### src/rtl/muldiv_pkg.sv
// muldiv_pkg: op and state encodings plus op decode helpers for the iterative multiply/divide unit
package muldiv_pkg;
  typedef enum logic [1:0] {OP_MULT = 2'b00, OP_MULTU = 2'b01, OP_DIV = 2'b10, OP_DIVU = 2'b11} op_t;
  typedef enum logic [1:0] {S_IDLE = 2'b00, S_RUN = 2'b01, S_FIX = 2'b10} state_t;
  function automatic logic is_div(input op_t o);
    return o == OP_DIV || o == OP_DIVU;
  endfunction
  function automatic logic is_signed(input op_t o);
    return o == OP_MULT || o == OP_DIV;
  endfunction
endpackage

### src/rtl/muldiv_step.sv
// muldiv_step: one iteration, shift-add for multiply or restoring shift-subtract for divide
module muldiv_step #(
  parameter int WIDTH = 32
) (
  input  logic             div,
  input  logic [WIDTH-1:0] acc,
  input  logic [WIDTH-1:0] q,
  input  logic [WIDTH-1:0] m,
  output logic [WIDTH-1:0] acc_n,
  output logic [WIDTH-1:0] q_n
);
  logic [WIDTH:0] sum, sh, diff;
  assign sum  = {1'b0, acc} + (q[0] ? {1'b0, m} : '0);
  assign sh   = {acc, q[WIDTH-1]};
  assign diff = sh - {1'b0, m};
  // diff[WIDTH] set means the trial subtract went negative, so the shifted remainder is kept
  always_comb begin
    acc_n = div ? (diff[WIDTH] ? sh[WIDTH-1:0] : diff[WIDTH-1:0]) : sum[WIDTH:1];
    q_n   = div ? {q[WIDTH-2:0], ~diff[WIDTH]} : {sum[0], q[WIDTH-1:1]};
  end
endmodule

### src/rtl/muldiv_iter_unit.sv
// muldiv_iter_unit: iterative MULT/MULTU/DIV/DIVU over magnitudes with HI/LO result registers
module muldiv_iter_unit
  import muldiv_pkg::*;
#(
  parameter int WIDTH = 32
) (
  input  logic             clk,
  input  logic             rst,
  input  logic             start,
  input  logic [1:0]       op,
  input  logic [WIDTH-1:0] a,
  input  logic [WIDTH-1:0] b,
  input  logic             mthi,
  input  logic             mtlo,
  input  logic [WIDTH-1:0] mt_wd,
  output logic             busy,
  output logic             done,
  output logic             div_zero,
  output logic [WIDTH-1:0] hi,
  output logic [WIDTH-1:0] lo
);
  localparam int CW = $clog2(WIDTH);
  state_t state, state_n;
  op_t op_in, op_r;
  logic sa, sb, neg_q, neg_r, zero_r, last;
  logic [WIDTH-1:0] ma, mb, acc, q, m, acc_n, q_n;
  logic [CW-1:0] cnt;
  logic [2*WIDTH-1:0] prod;
  assign op_in = op_t'(op);
  assign sa    = is_signed(op_in) & a[WIDTH-1];
  assign sb    = is_signed(op_in) & b[WIDTH-1];
  assign ma    = sa ? -a : a;
  assign mb    = sb ? -b : b;
  assign last  = cnt == CW'(WIDTH - 1);
  assign prod  = neg_q ? -{acc, q} : {acc, q};
  assign busy  = state != S_IDLE;
  muldiv_step #(.WIDTH(WIDTH)) u_step (
    .div  (is_div(op_r)),
    .acc  (acc),
    .q    (q),
    .m    (m),
    .acc_n(acc_n),
    .q_n  (q_n)
  );
  always_comb begin
    state_n = (state == S_IDLE && start) ? S_RUN :
              (state == S_RUN && last)   ? S_FIX :
              (state == S_FIX)           ? S_IDLE : state;
  end
  always_ff @(posedge clk or posedge rst) begin
    if (rst) state <= S_IDLE;
    else state <= state_n;
  end
  // divide keeps the remainder in acc and builds the quotient in q; multiply builds {acc,q}
  always_ff @(posedge clk or posedge rst) begin
    if (rst) begin
      op_r     <= OP_MULT;
      neg_q    <= 1'b0;
      neg_r    <= 1'b0;
      zero_r   <= 1'b0;
      acc      <= '0;
      q        <= '0;
      m        <= '0;
      cnt      <= '0;
      done     <= 1'b0;
      div_zero <= 1'b0;
      hi       <= '0;
      lo       <= '0;
    end else begin
      done     <= state == S_FIX;
      div_zero <= state == S_FIX && is_div(op_r) && zero_r;
      if (state == S_IDLE) begin
        if (mthi) hi <= mt_wd;
        if (mtlo) lo <= mt_wd;
        if (start) begin
          op_r   <= op_in;
          neg_q  <= sa ^ sb;
          neg_r  <= sa;
          zero_r <= b == '0;
          m      <= is_div(op_in) ? mb : ma;
          q      <= is_div(op_in) ? ma : mb;
          acc    <= '0;
          cnt    <= '0;
        end
      end else if (state == S_RUN) begin
        acc <= acc_n;
        q   <= q_n;
        cnt <= cnt + 1'b1;
      end else if (state == S_FIX) begin
        if (!is_div(op_r)) {hi, lo} <= prod;
        else if (!zero_r) begin
          hi <= neg_r ? -acc : acc;
          lo <= prod[WIDTH-1:0];
        end
      end
    end
  end
endmodule

### config.mk
export PLATFORM = asap7
export DESIGN_NAME = muldiv_iter_unit
export DESIGN_NICKNAME = d
export VERILOG_FILES = /design/src/rtl/muldiv_pkg.sv /design/src/rtl/muldiv_step.sv /design/src/rtl/muldiv_iter_unit.sv
export SDC_FILE = /design/constraint.sdc
export NUM_CORES = 1
export LEC_CHECK = 0
export BUFFER_PORTS_ARGS = -buffer_cell BUFx2_ASAP7_75t_R
export CORE_UTILIZATION = 35
export CORNER = WC
export CTS_BUF_LIST = BUFx4_ASAP7_75t_R BUFx8_ASAP7_75t_R
export CTS_CLUSTER_DIAMETER = 50
export DETAILED_ROUTE_END_ITERATION = 12
export PLACE_DENSITY = 0.59
export SLEW_MARGIN = 10
export SYNTH_ARGS = -nofsm -noshare
export SYNTH_HDL_FRONTEND = slang
export SYNTH_SLANG_ARGS = --single-unit
### constraint.sdc
# times in ps, capacitances in fF
create_clock -name clk -period 1190 [get_ports clk]
set_clock_uncertainty 5 [all_clocks]
set_input_delay 238 -clock clk [delete_from_list [all_inputs] [get_ports clk]]
set_output_delay 238 -clock clk [all_outputs]
set_load 5 [all_outputs]
==> out/qor.yml, run 1 <==
timing:
  finalSetupTns_ps: 0
  max_freq_mhz: 1090
  period_share_pct: 77.2
  drv_slew: 0
  holdWs_ps: 78.4
  setup_viol: 0
  maxSlewHeadroom_pct: 16.2
  worst_pin_slew_ps: 268
  rsz0062_at_grt: "no"
  period_needed_ps: 919
  hold_viol: 0
yosys:
  yosys-top-cells-area: "DFFASRHQNx1 24%, XNOR2x2 14%, AO21x1 6.2%, OA21x2 5.7%, OA211x2 5.5%"
  yosys.area.top_type: "DFFASRHQNx1"
  ys_seq_area_share_pct: 23.8
  yosysWarnings: 1
  ys_ff_latch: 173
  synth_comb_area_leader: "compound AO/OA/AOI/OAI gates"
  syn_inst: 2243
  synthSimpleGateAreaFrac_pct: 23.0
  synth_cell_types: 42
  synth_compound_area_share_pct: 27.5
  synth_xor_area_share_pct: 15.8
  syn-cell-area_um2: 276
  synthFlopType: "DFFASRHQNx1"
  synth_top_area_share_pct: 23.8
  synth-adder-area-share_pct: 2.24
  avgSynthCellArea_um2: 0.123
  yosysMostFrequentCell: "XNOR2x2"
  synth_common_cells: "235 x XNOR2x2, 196 x AO21x1, 180 x BUFx2, 180 x INVx1, 173 x DFFASRHQNx1"
  synthArstFlopShare_pct: 100
cells_and_area:
  area_growth_pct: 8.17
  antenna_cells: 0
  drive_gt1_share_pct: 43.0
  n_fill_cell: 3983
  fin_nets: 2557
setup_path:
  end_kind: "register"
  cp.arrival_ps: 979
  worst-path-max-fanout: 25
  critPathSlowestCell: "DFFASRHQNx1"
  critical_path.cell_chain: "INVx1 -> AO22x1 -> AO32x1 -> AO21x1 -> AO211x2 -> AND4x1 -> AO211x2 -> BUFx2 -> AND5x1 -> AOI221x1 -> OAI22x1"
  max_stage_delay_ps: 170
  cp.required_ps: 1250
  critPathKind: "register to register"
  cp-start-kind: "register"
  crit_top_cell: "AO211x2"
clocking:
  hold_buffers: 0
  cts_max_level: 4
  cts_sinks: 173
  cts_buffers: 17
  max-clock-path-buffers: 2
  cts_tree: "built"
  clock_latency_ps: 104
  cts_setup_buffers: 0
  cts_root_buf: "BUFx8"
  clkSlewWorstSetupHoldPaths_ps: 32
  cts_resized: 0
grt:
  grt_pass1_wl_um: 11900
  gr-total-overflow: 0
  grt_util_m4_pct: 3.49
  globalRoutem3Util_pct: 20.6
  grt_usage_pct: 10.8
  busiest_layer: "M2"
  grt_start_max_net_pins: 72
  use_m2_pct: 26.8
  grt_pass1_vias: 19300
routing:
  drtPass1Iterations: 6
  drt_iter0_drc: 557
  wl_per_cell_um: 3.05
  drcViolationCount: 0
  via_per_inst: 8.36
  wl_um: 8300
  detail-route-antenna-nets: 0
  dr_total_vias: 22800
flow_run:
  drv_cap: 0
pwr:
  p_int_w: 0.000985
  power.density_nw_per_um2: 5990
  p_sw_w: 0.000801
  p_sw_share_pct: 44.8
  power_frac_clock_pct: 6.1
  combPwrFrac_pct: 72.9
  leakage_nw: 2950
  pwr-share-seq_pct: 21.0
  peakVddDrop_mv: 1.71
floorplanning:
  initial_core_util_pct: 35.4
  die_w_um: 30.1
  die_h_um: 30.1
  placementRows: 103
  fp.coreArea_um2: 779
  fp.dieArea_um2: 905
  io_pins: 170
placement:
  hpwl_um: 6460
  gp_congestion: 0.622
  numPortBuffers: 169
min_path:
  hp-class: "register to register"
run_status:
  status: "completed"
## critical path: cells and delay by family, from the launching register on
kind	cells	cell delay, ps
compound gates	7	381
buf+inv	2	183
flops	1	170
simple gates	2	134
## worst paths after layout
check	cells after the start	from	end	slack [ps]
max	11	acc[6]$_DFFE_PP0P_	acc[29]$_DFFE_PP0P_	271
min	1	lo[21]$_DFFE_PP0P_	lo[21]$_DFFE_PP0P_	78
max reg2reg	11	acc[6]$_DFFE_PP0P_	acc[29]$_DFFE_PP0P_	271
min reg2reg	1	lo[21]$_DFFE_PP0P_	lo[21]$_DFFE_PP0P_	78
max in group asynchronous	3	rst	m[31]$_DFFE_PP0P_	777
min in group asynchronous	2	rst	hi[11]$_DFFE_PP0P_	175
## cells by family (layout without fill, tap and decap cells)
family	after synthesis	after routing
flip-flops	173	173
AO/OA/AOI/OAI	690	690
buffers and inverters	362	412
other	1	173
adder cells (fa/ha/maj)	46	46
XOR/XNOR	272	272
AND/OR/NAND/NOR	699	699
## registers in the layout, indices dropped and copies added, names as in the netlist
name      count
neg_r         1
lo           32
m            32
q            32
state         2
cnt           5
neg_q         1
done          1
op_r          1
div_zero      1
acc          32
zero_r        1
hi           32
## power groups by stage
stage                     registers [W]  clock network [W]  logic [W]
after global routing           0.000380           0.000115    0.00135
final                          0.000375           0.000109    0.00130
after global placement         0.000373                  0    0.00129
after detailed placement       0.000375                  0    0.00129
after floorplan                0.000290                  0    0.00120
after CTS                      0.000371           0.000110    0.00130
## routing by layer
layer  share of wire [%]  routed length, um
M2                    39               3260
M3                    46               3840
M4                    13               1050
M5                   1.8                149
M6                     0                  0
M7                     0                  0
## through the flow
step                      utilization (%)  std cells  area, um^2  worst slack [ps]  power [W]
after global placement               37.6       2691         293               225    0.00166
after floorplan                         -       2415         283               115    0.00149
after CTS                            38.3       2723         299               289    0.00178
after global routing                 38.3       2723         299               250    0.00185
after detailed placement             37.6       2691         293               217    0.00167
final                                38.3       2723         299               271    0.00179
## cells in the final DEF (no fill, tap or decap), types with 131 or more instances in the layout
cell type    netlist  routed
DFFASRHQNx1      173     173
TIEHIx1            1     173
INVx1            180     175
OA211x2          131     131
XNOR2x2          235     235
NAND2x1          156     156
AO21x1           196     196
OA21x2           153     153
AND2x2           135     135
BUFx2            180     190
## area by class of cell
type	count	area [um^2]	area share [%]
Clock buffer	18	3.08	1.03
Clock inverter	14	2.73	0.913
Inverter	180	7.98	2.67
Multi-Input combinational cell	1707	189	63.4
Sequential cell	173	65.6	22.0
Tap cell	258	7.52	2.52
Tie cell	173	7.57	2.53
Timing Repair Buffer	200	15.0	5.01
No activity file was read; power rests on OpenSTA's default activity.
==> run 2: changes to the inputs <==
--- a/config.mk
+++ b/config.mk
@@ -5,6 +5,7 @@
 export SDC_FILE = /design/constraint.sdc
 export NUM_CORES = 1
 export LEC_CHECK = 0
+export ABC_AREA = 1
 export BUFFER_PORTS_ARGS = -buffer_cell BUFx2_ASAP7_75t_R
 export CORE_UTILIZATION = 35
 export CORNER = WC
==> constraint.sdc (replaced) <==
# times in ps, capacitances in fF
create_clock -name clk -period 910 [get_ports clk]
set_clock_uncertainty 5 [all_clocks]
set_input_delay 182 -clock clk [delete_from_list [all_inputs] [get_ports clk]]
set_output_delay 182 -clock clk [all_outputs]
set_load 5 [all_outputs]
==> out/qor.yml, run 2 <==
cells_and_area:
  layout_commonest_cell: "INVx1"
  antenna_cells: 0
  multi_input_area_um2: 220
  fin_nets: 3247
  area_growth_pct: 8.40
  drive_gt1_share_pct: 22.1
  final_cell_area_um2: 346
  n_fill_cell: 4814
  ff_latch_area_um2: 65.6
  most-common-layout-cells: "463 x INVx1, 318 x NOR2x1, 264 x NAND2x1"
pwr:
  power.density_nw_per_um2: 7560
  leakage_nw: 3320
  peakVddDrop_mv: 3.55
placement:
  placed_cell_area_um2: 339
  hpwl_um: 7880
  numPortBuffers: 169
  gp_congestion: 0.621
  dp_worst_setup_slack_ps: 171
yosys:
  yosys.area.top_type: "DFFASRHQNx1"
  yosys-top-cells-area: "DFFASRHQNx1 21%, AOI21x1 9.3%, NOR2x1 8.7%, OAI21x1 8.6%, NAND2x1 7.2%"
  synthSimpleGateAreaFrac_pct: 29.5
  synth_top_area_share_pct: 20.5
  synth_compound_area_share_pct: 33.1
  synth_comb_area_leader: "compound AO/OA/AOI/OAI gates"
  synth_common_cells: "470 x INVx1, 318 x NOR2x1, 264 x NAND2x1"
  synthFlopType: "DFFASRHQNx1"
  ys_ff_latch: 173
  ys_seq_area_share_pct: 20.5
  syn-cell-area_um2: 319
  syn_inst: 2884
  yosysWarnings: 1
  yosysMostFrequentCell: "INVx1"
  synth_xor_area_share_pct: 6.08
  synth_cell_types: 42
  avgSynthCellArea_um2: 0.111
  synthArstFlopShare_pct: 100
  synth-adder-area-share_pct: 0.333
floorplanning:
  initial_core_util_pct: 35.4
  fp.dieArea_um2: 1040
  die_h_um: 32.2
  placementRows: 111
  die_w_um: 32.2
  io_pins: 170
  fp.coreArea_um2: 903
timing:
  hold_viol: 0
  layout_setup_ws_ps: 143
  period_share_pct: 84.3
  maxSlewHeadroom_pct: 21.1
  rsz0062_at_grt: "no"
  period_needed_ps: 767
  finalSetupTns_ps: 0
  drv_slew: 0
  max_freq_mhz: 1300
  worst_pin_slew_ps: 253
  setup_viol: 0
clocking:
  clkSlewWorstSetupHoldPaths_ps: 33
  cts_buffers: 17
  cts_root_buf: "BUFx8"
  cts_tree: "built"
  max-clock-path-buffers: 2
  cts_max_level: 4
  clock_latency_ps: 108
  hold_buffers: 0
  cts_resized: 0
  cts_sinks: 173
  cts_setup_buffers: 0
setup_path:
  cp.arrival_ps: 580
  cp.required_ps: 723
  timing.rr.start: "q[0]$_DFFE_PP0P_"
  cp-start-kind: "register"
  critPathLaunch: "state[1]$_DFFE_PP0P_"
  critPathKind: "register to output pin"
  worst-path-max-fanout: 35
  end_kind: "output pin"
routing:
  drtPass1Iterations: 4
  drt_iter0_drc: 580
  via_per_inst: 7.67
  detail-route-antenna-nets: 0
  wl_per_cell_um: 2.77
  wl_um: 9530
  drcViolationCount: 0
  dr_total_vias: 26300
grt:
  grt_start_max_net_pins: 76
  grt_pass1_wl_um: 13700
  gr-total-overflow: 0
  grt_pass1_vias: 22400
  grt_usage_pct: 10.9
min_path:
  hp-class: "register to register"
  min_from: "lo[9]$_DFFE_PP0P_"
flow_run:
  drv_cap: 0
run_status:
  status: "completed"
==> run 2: changes by cell type after synthesis, moves of 131 or more <==
cell | previous run | this run
AOI21x1 | 84 | 255
OA211x2 | 131 | 0
INVx1 | 180 | 470
OAI21x1 | 24 | 235
XNOR2x2 | 235 | 26
NOR2x1 | 80 | 318
==> run 2: final cells by class <==
class                   instances  area share, %
clock buffers                  18          0.889
clock inverters                14           1.07
inverters                     483           6.23
multi-input cells            2079           63.7
flip-flops and latches        173           18.9
well taps                     278           2.34
tie cells                     173           2.19
repair buffers                215           4.68
==> run 2: cell families (layout without fill, tap and decap cells) <==
logic type / after synthesis / after routing
XOR/XNOR: 120 / 120
other: 1 / 173
buffers and inverters: 631 / 730
AND/OR/NAND/NOR: 1003 / 1003
AO/OA/AOI/OAI: 949 / 949
adder cells (fa/ha/maj): 7 / 7
flip-flops: 173 / 173
==> run 2: where the power goes <==
| group | total (W) | switching, W | leakage [nW] | internal (W) |
|---|---|---|---|---|
| logic | 0.00201 | 0.00121 | 2790 | 0.000792 |
| clock network | 0.000147 | 0.0000843 | 92.8 | 0.0000626 |
| registers | 0.000459 | 0.000147 | 439 | 0.000311 |
==> run 2: layer usage <==
layer | vias up | wire length (um) | global-route usage, %
M4 | 162 | 950 | 2.77
M6 | 0 | 0 | 0
M2 | 14800 | 3740 | 26.3
M1 | 9734 | - | -
M5 | 0 | 211 | 1.96
M3 | 1626 | 4620 | 21.8
M7 | - | 0 | 0
==> run 2: critical path: stages (launching register included) <==
cell and delay (ps):
DFFASRHQNx1 137, AND2x2 133, INVx4 100, BUFx2 74
==> run 2: path summary, 6_finish.rpt <==
check | cells after the start | slack, ps | endpoint
max | 3 | 143 | busy
min | 1 | 78 | lo[9]$_DFFE_PP0P_
min reg2reg | 1 | 78 | lo[9]$_DFFE_PP0P_
max reg2reg | 13 | 154 | acc[26]$_DFFE_PP0P_
min in group asynchronous | 2 | 92 | hi[22]$_DFFE_PP0P_
max in group asynchronous | 3 | 589 | m[8]$_DFFE_PP0P_
==> run 2: per-stage QoR <==
| stage | std cells | util [%] | hold slack (ps) | power (W) |
|---|---|---|---|---|
| after floorplan | 3056 | - | 75.2 | 0.00216 |
| after global placement | 3401 | 37.6 | 77.9 | 0.00245 |
| after detailed placement | 3401 | 37.6 | 78.3 | 0.00245 |
| after CTS | 3433 | 38.3 | 78.3 | 0.00260 |
| after global routing | 3433 | 38.3 | 79.3 | 0.00271 |
| final | 3433 | 38.3 | 77.7 | 0.00262 |
==> run 3: changes to the inputs <==
==> constraint.sdc (replaced) <==
# times in ps, capacitances in fF
create_clock -name clk -period 740 [get_ports clk]
set_clock_uncertainty 5 [all_clocks]
set_input_delay 148 -clock clk [delete_from_list [all_inputs] [get_ports clk]]
set_output_delay 148 -clock clk [all_outputs]
set_load 5 [all_outputs]
==> out/qor.yml, run 3 (synthesis gave the netlist of run 2 again) <==
cells_and_area:
  fin_nets: 3308
  ff_latch_area_um2: 65.6
  final_cell_area_um2: 351
  drive_gt1_share_pct: 23.5
  antenna_cells: 0
  layout_commonest_cell: "INVx1"
  multi_input_area_um2: 220
  most-common-layout-cells: "463 x INVx1, 318 x NOR2x1, 264 x NAND2x1"
  area_growth_pct: 9.89
  n_fill_cell: 4721
routing:
  wl_um: 9840
  wl_per_cell_um: 2.81
  drcViolationCount: 0
  drt_iter0_drc: 571
  drtPass1Iterations: 4
  via_per_inst: 7.75
  detail-route-antenna-nets: 0
  dr_total_vias: 27100
setup_path:
  worst-path-max-fanout: 17
  cp.arrival_ps: 780
  cp.required_ps: 805
  cp-start-kind: "register"
  r2r_cells: 13
  crit_top_cell: "NOR2x1"
  end_kind: "register"
  critical_path.top_delay_family: "simple AND/OR/NAND/NOR gates"
  max_stage_delay_ps: 129
  crit_buf_inv: 4
  path_depth: 13
  critPathKind: "register to register"
  critPathSlowestCell: "DFFASRHQNx1"
  critical_path.cell_chain: "BUFx6f -> INVx2 -> AND3x1 -> NOR2x1 -> NAND2x1 -> NOR2x1 -> INVx1 -> OAI21x1 -> INVx1 -> AND3x1 -> NOR2x1 -> AO21x1 -> OAI21x1"
floorplanning:
  initial_core_util_pct: 35.4
  fp.dieArea_um2: 1040
  io_pins: 170
  die_h_um: 32.2
  fp.coreArea_um2: 903
  die_w_um: 32.2
  placementRows: 111
run_status:
  status: "completed"
timing:
  hold_viol: 0
  rsz0062_at_grt: "no"
  maxSlewHeadroom_pct: 13.5
  finalSetupTns_ps: 0
  holdWs_ps: 65.3
  period_share_pct: 96.6
  worst_pin_slew_ps: 277
  setup_viol: 0
  drv_slew: 0
  period_needed_ps: 715
  max_freq_mhz: 1400
clocking:
  hold_buffers: 0
  cts_tree: "built"
  clkSlewWorstSetupHoldPaths_ps: 33
  cts_max_level: 4
  cts_root_buf: "BUFx8"
  clock_latency_ps: 105
  cts_resized: 0
  cts_buffers: 17
  max-clock-path-buffers: 2
  cts_sinks: 173
  cts_setup_buffers: 0
grt:
  grt_pass1_wl_um: 14100
  grt_usage_pct: 11.2
  grt_start_max_net_pins: 80
  grt_pass1_vias: 22700
  gr-total-overflow: 0
placement:
  numPortBuffers: 169
  gp_congestion: 0.650
  hpwl_um: 8180
  placed_cell_area_um2: 344
flow_run:
  drv_cap: 0
min_path:
  hp-class: "primary input to asynchronous set/reset pin"
pwr:
  peakVddDrop_mv: 3.53
  power.density_nw_per_um2: 9380
  leakage_nw: 3400
-- run 3: cell types whose count changed in the layout (fill, tap and decap cells not counted) --
cell          before  now
BUFx3              4   11
CKINVDCx10         2    4
CKINVDCx8          1    2
BUFx2            204  253
INVx11             1    2
INVx13             0    1
CKINVDCx5p33       3    1
BUFx4              1    0
BUFx5              2    6
CKINVDCx6p67       3    1
BUFx6f             5    6
-- run 3: through the flow --
stage	instances	total power (W)	utilization, %	setup WS (ps)
2_1_floorplan	3056	0.00266	-	137
3_3_place_gp	3462	0.00308	38.1	48.5
3_5_place_dp	3462	0.00308	38.1	47.7
4_1_cts	3494	0.00327	38.9	44.2
5_1_grt	3494	0.00341	38.9	9.18
6_report	3494	0.00329	38.9	24.9
-- run 3: area by class of cell --
| type | count | area share, % |
|---|---|---|
| multi-input cells | 2079 | 62.8 |
| tie cells | 173 | 2.16 |
| repair buffers | 276 | 5.98 |
| clock buffers | 17 | 0.848 |
| inverters | 483 | 6.14 |
| well taps | 278 | 2.31 |
| clock inverters | 15 | 1.08 |
| flip-flops and latches | 173 | 18.7 |
-- run 3: worst paths after layout --
check / start / endpoint / slack, ps
setup / recovery: q[0]$_DFFE_PP0P_ / acc[11]$_DFFE_PP0P_ / 25
hold / removal: rst / hi[27]$_DFFE_PP0P_ / 65
setup reg to reg: q[0]$_DFFE_PP0P_ / acc[11]$_DFFE_PP0P_ / 25
hold reg to reg: lo[9]$_DFFE_PP0P_ / lo[9]$_DFFE_PP0P_ / 79
max in group asynchronous: rst / neg_r$_DFFE_PP0P_ / 439
min in group clk: mt_wd[6] / hi[6]$_DFFE_PP0P_ / 79
-- run 3: where the power goes --
group	total [W]	leakage, nW	internal (W)	switching [W]
clock network	0.000192	101	0.0000785	0.000113
registers	0.000518	439	0.000382	0.000136
logic	0.00258	2860	0.00101	0.00157
total	0.00329	3400	0.00147	0.00182
-- run 3: layer usage --
metal  wire (um)  part of all wire [%]  vias to the layer above  track usage [%]
M7             0                     0                        -                0
M6             0                     0                        0                0
M5           275                   2.8                        2             2.38
M4           948                   9.6                      198             2.46
M3          4760                    48                     1855             22.2
M2          3850                    39                    15200             27.3
M1             -                     -                     9853                -
-- run 3: worst register-to-register path, stage delays in order, from the launching register on --
cell         delay (ps)
DFFASRHQNx1         129
BUFx6f               58
INVx2                72
AND3x1               70
NOR2x1               42
NAND2x1              36
NOR2x1               33
INVx1                30
OAI21x1              31
INVx1                38
AND3x1               47
NOR2x1               16
AO21x1               53
OAI21x1              25
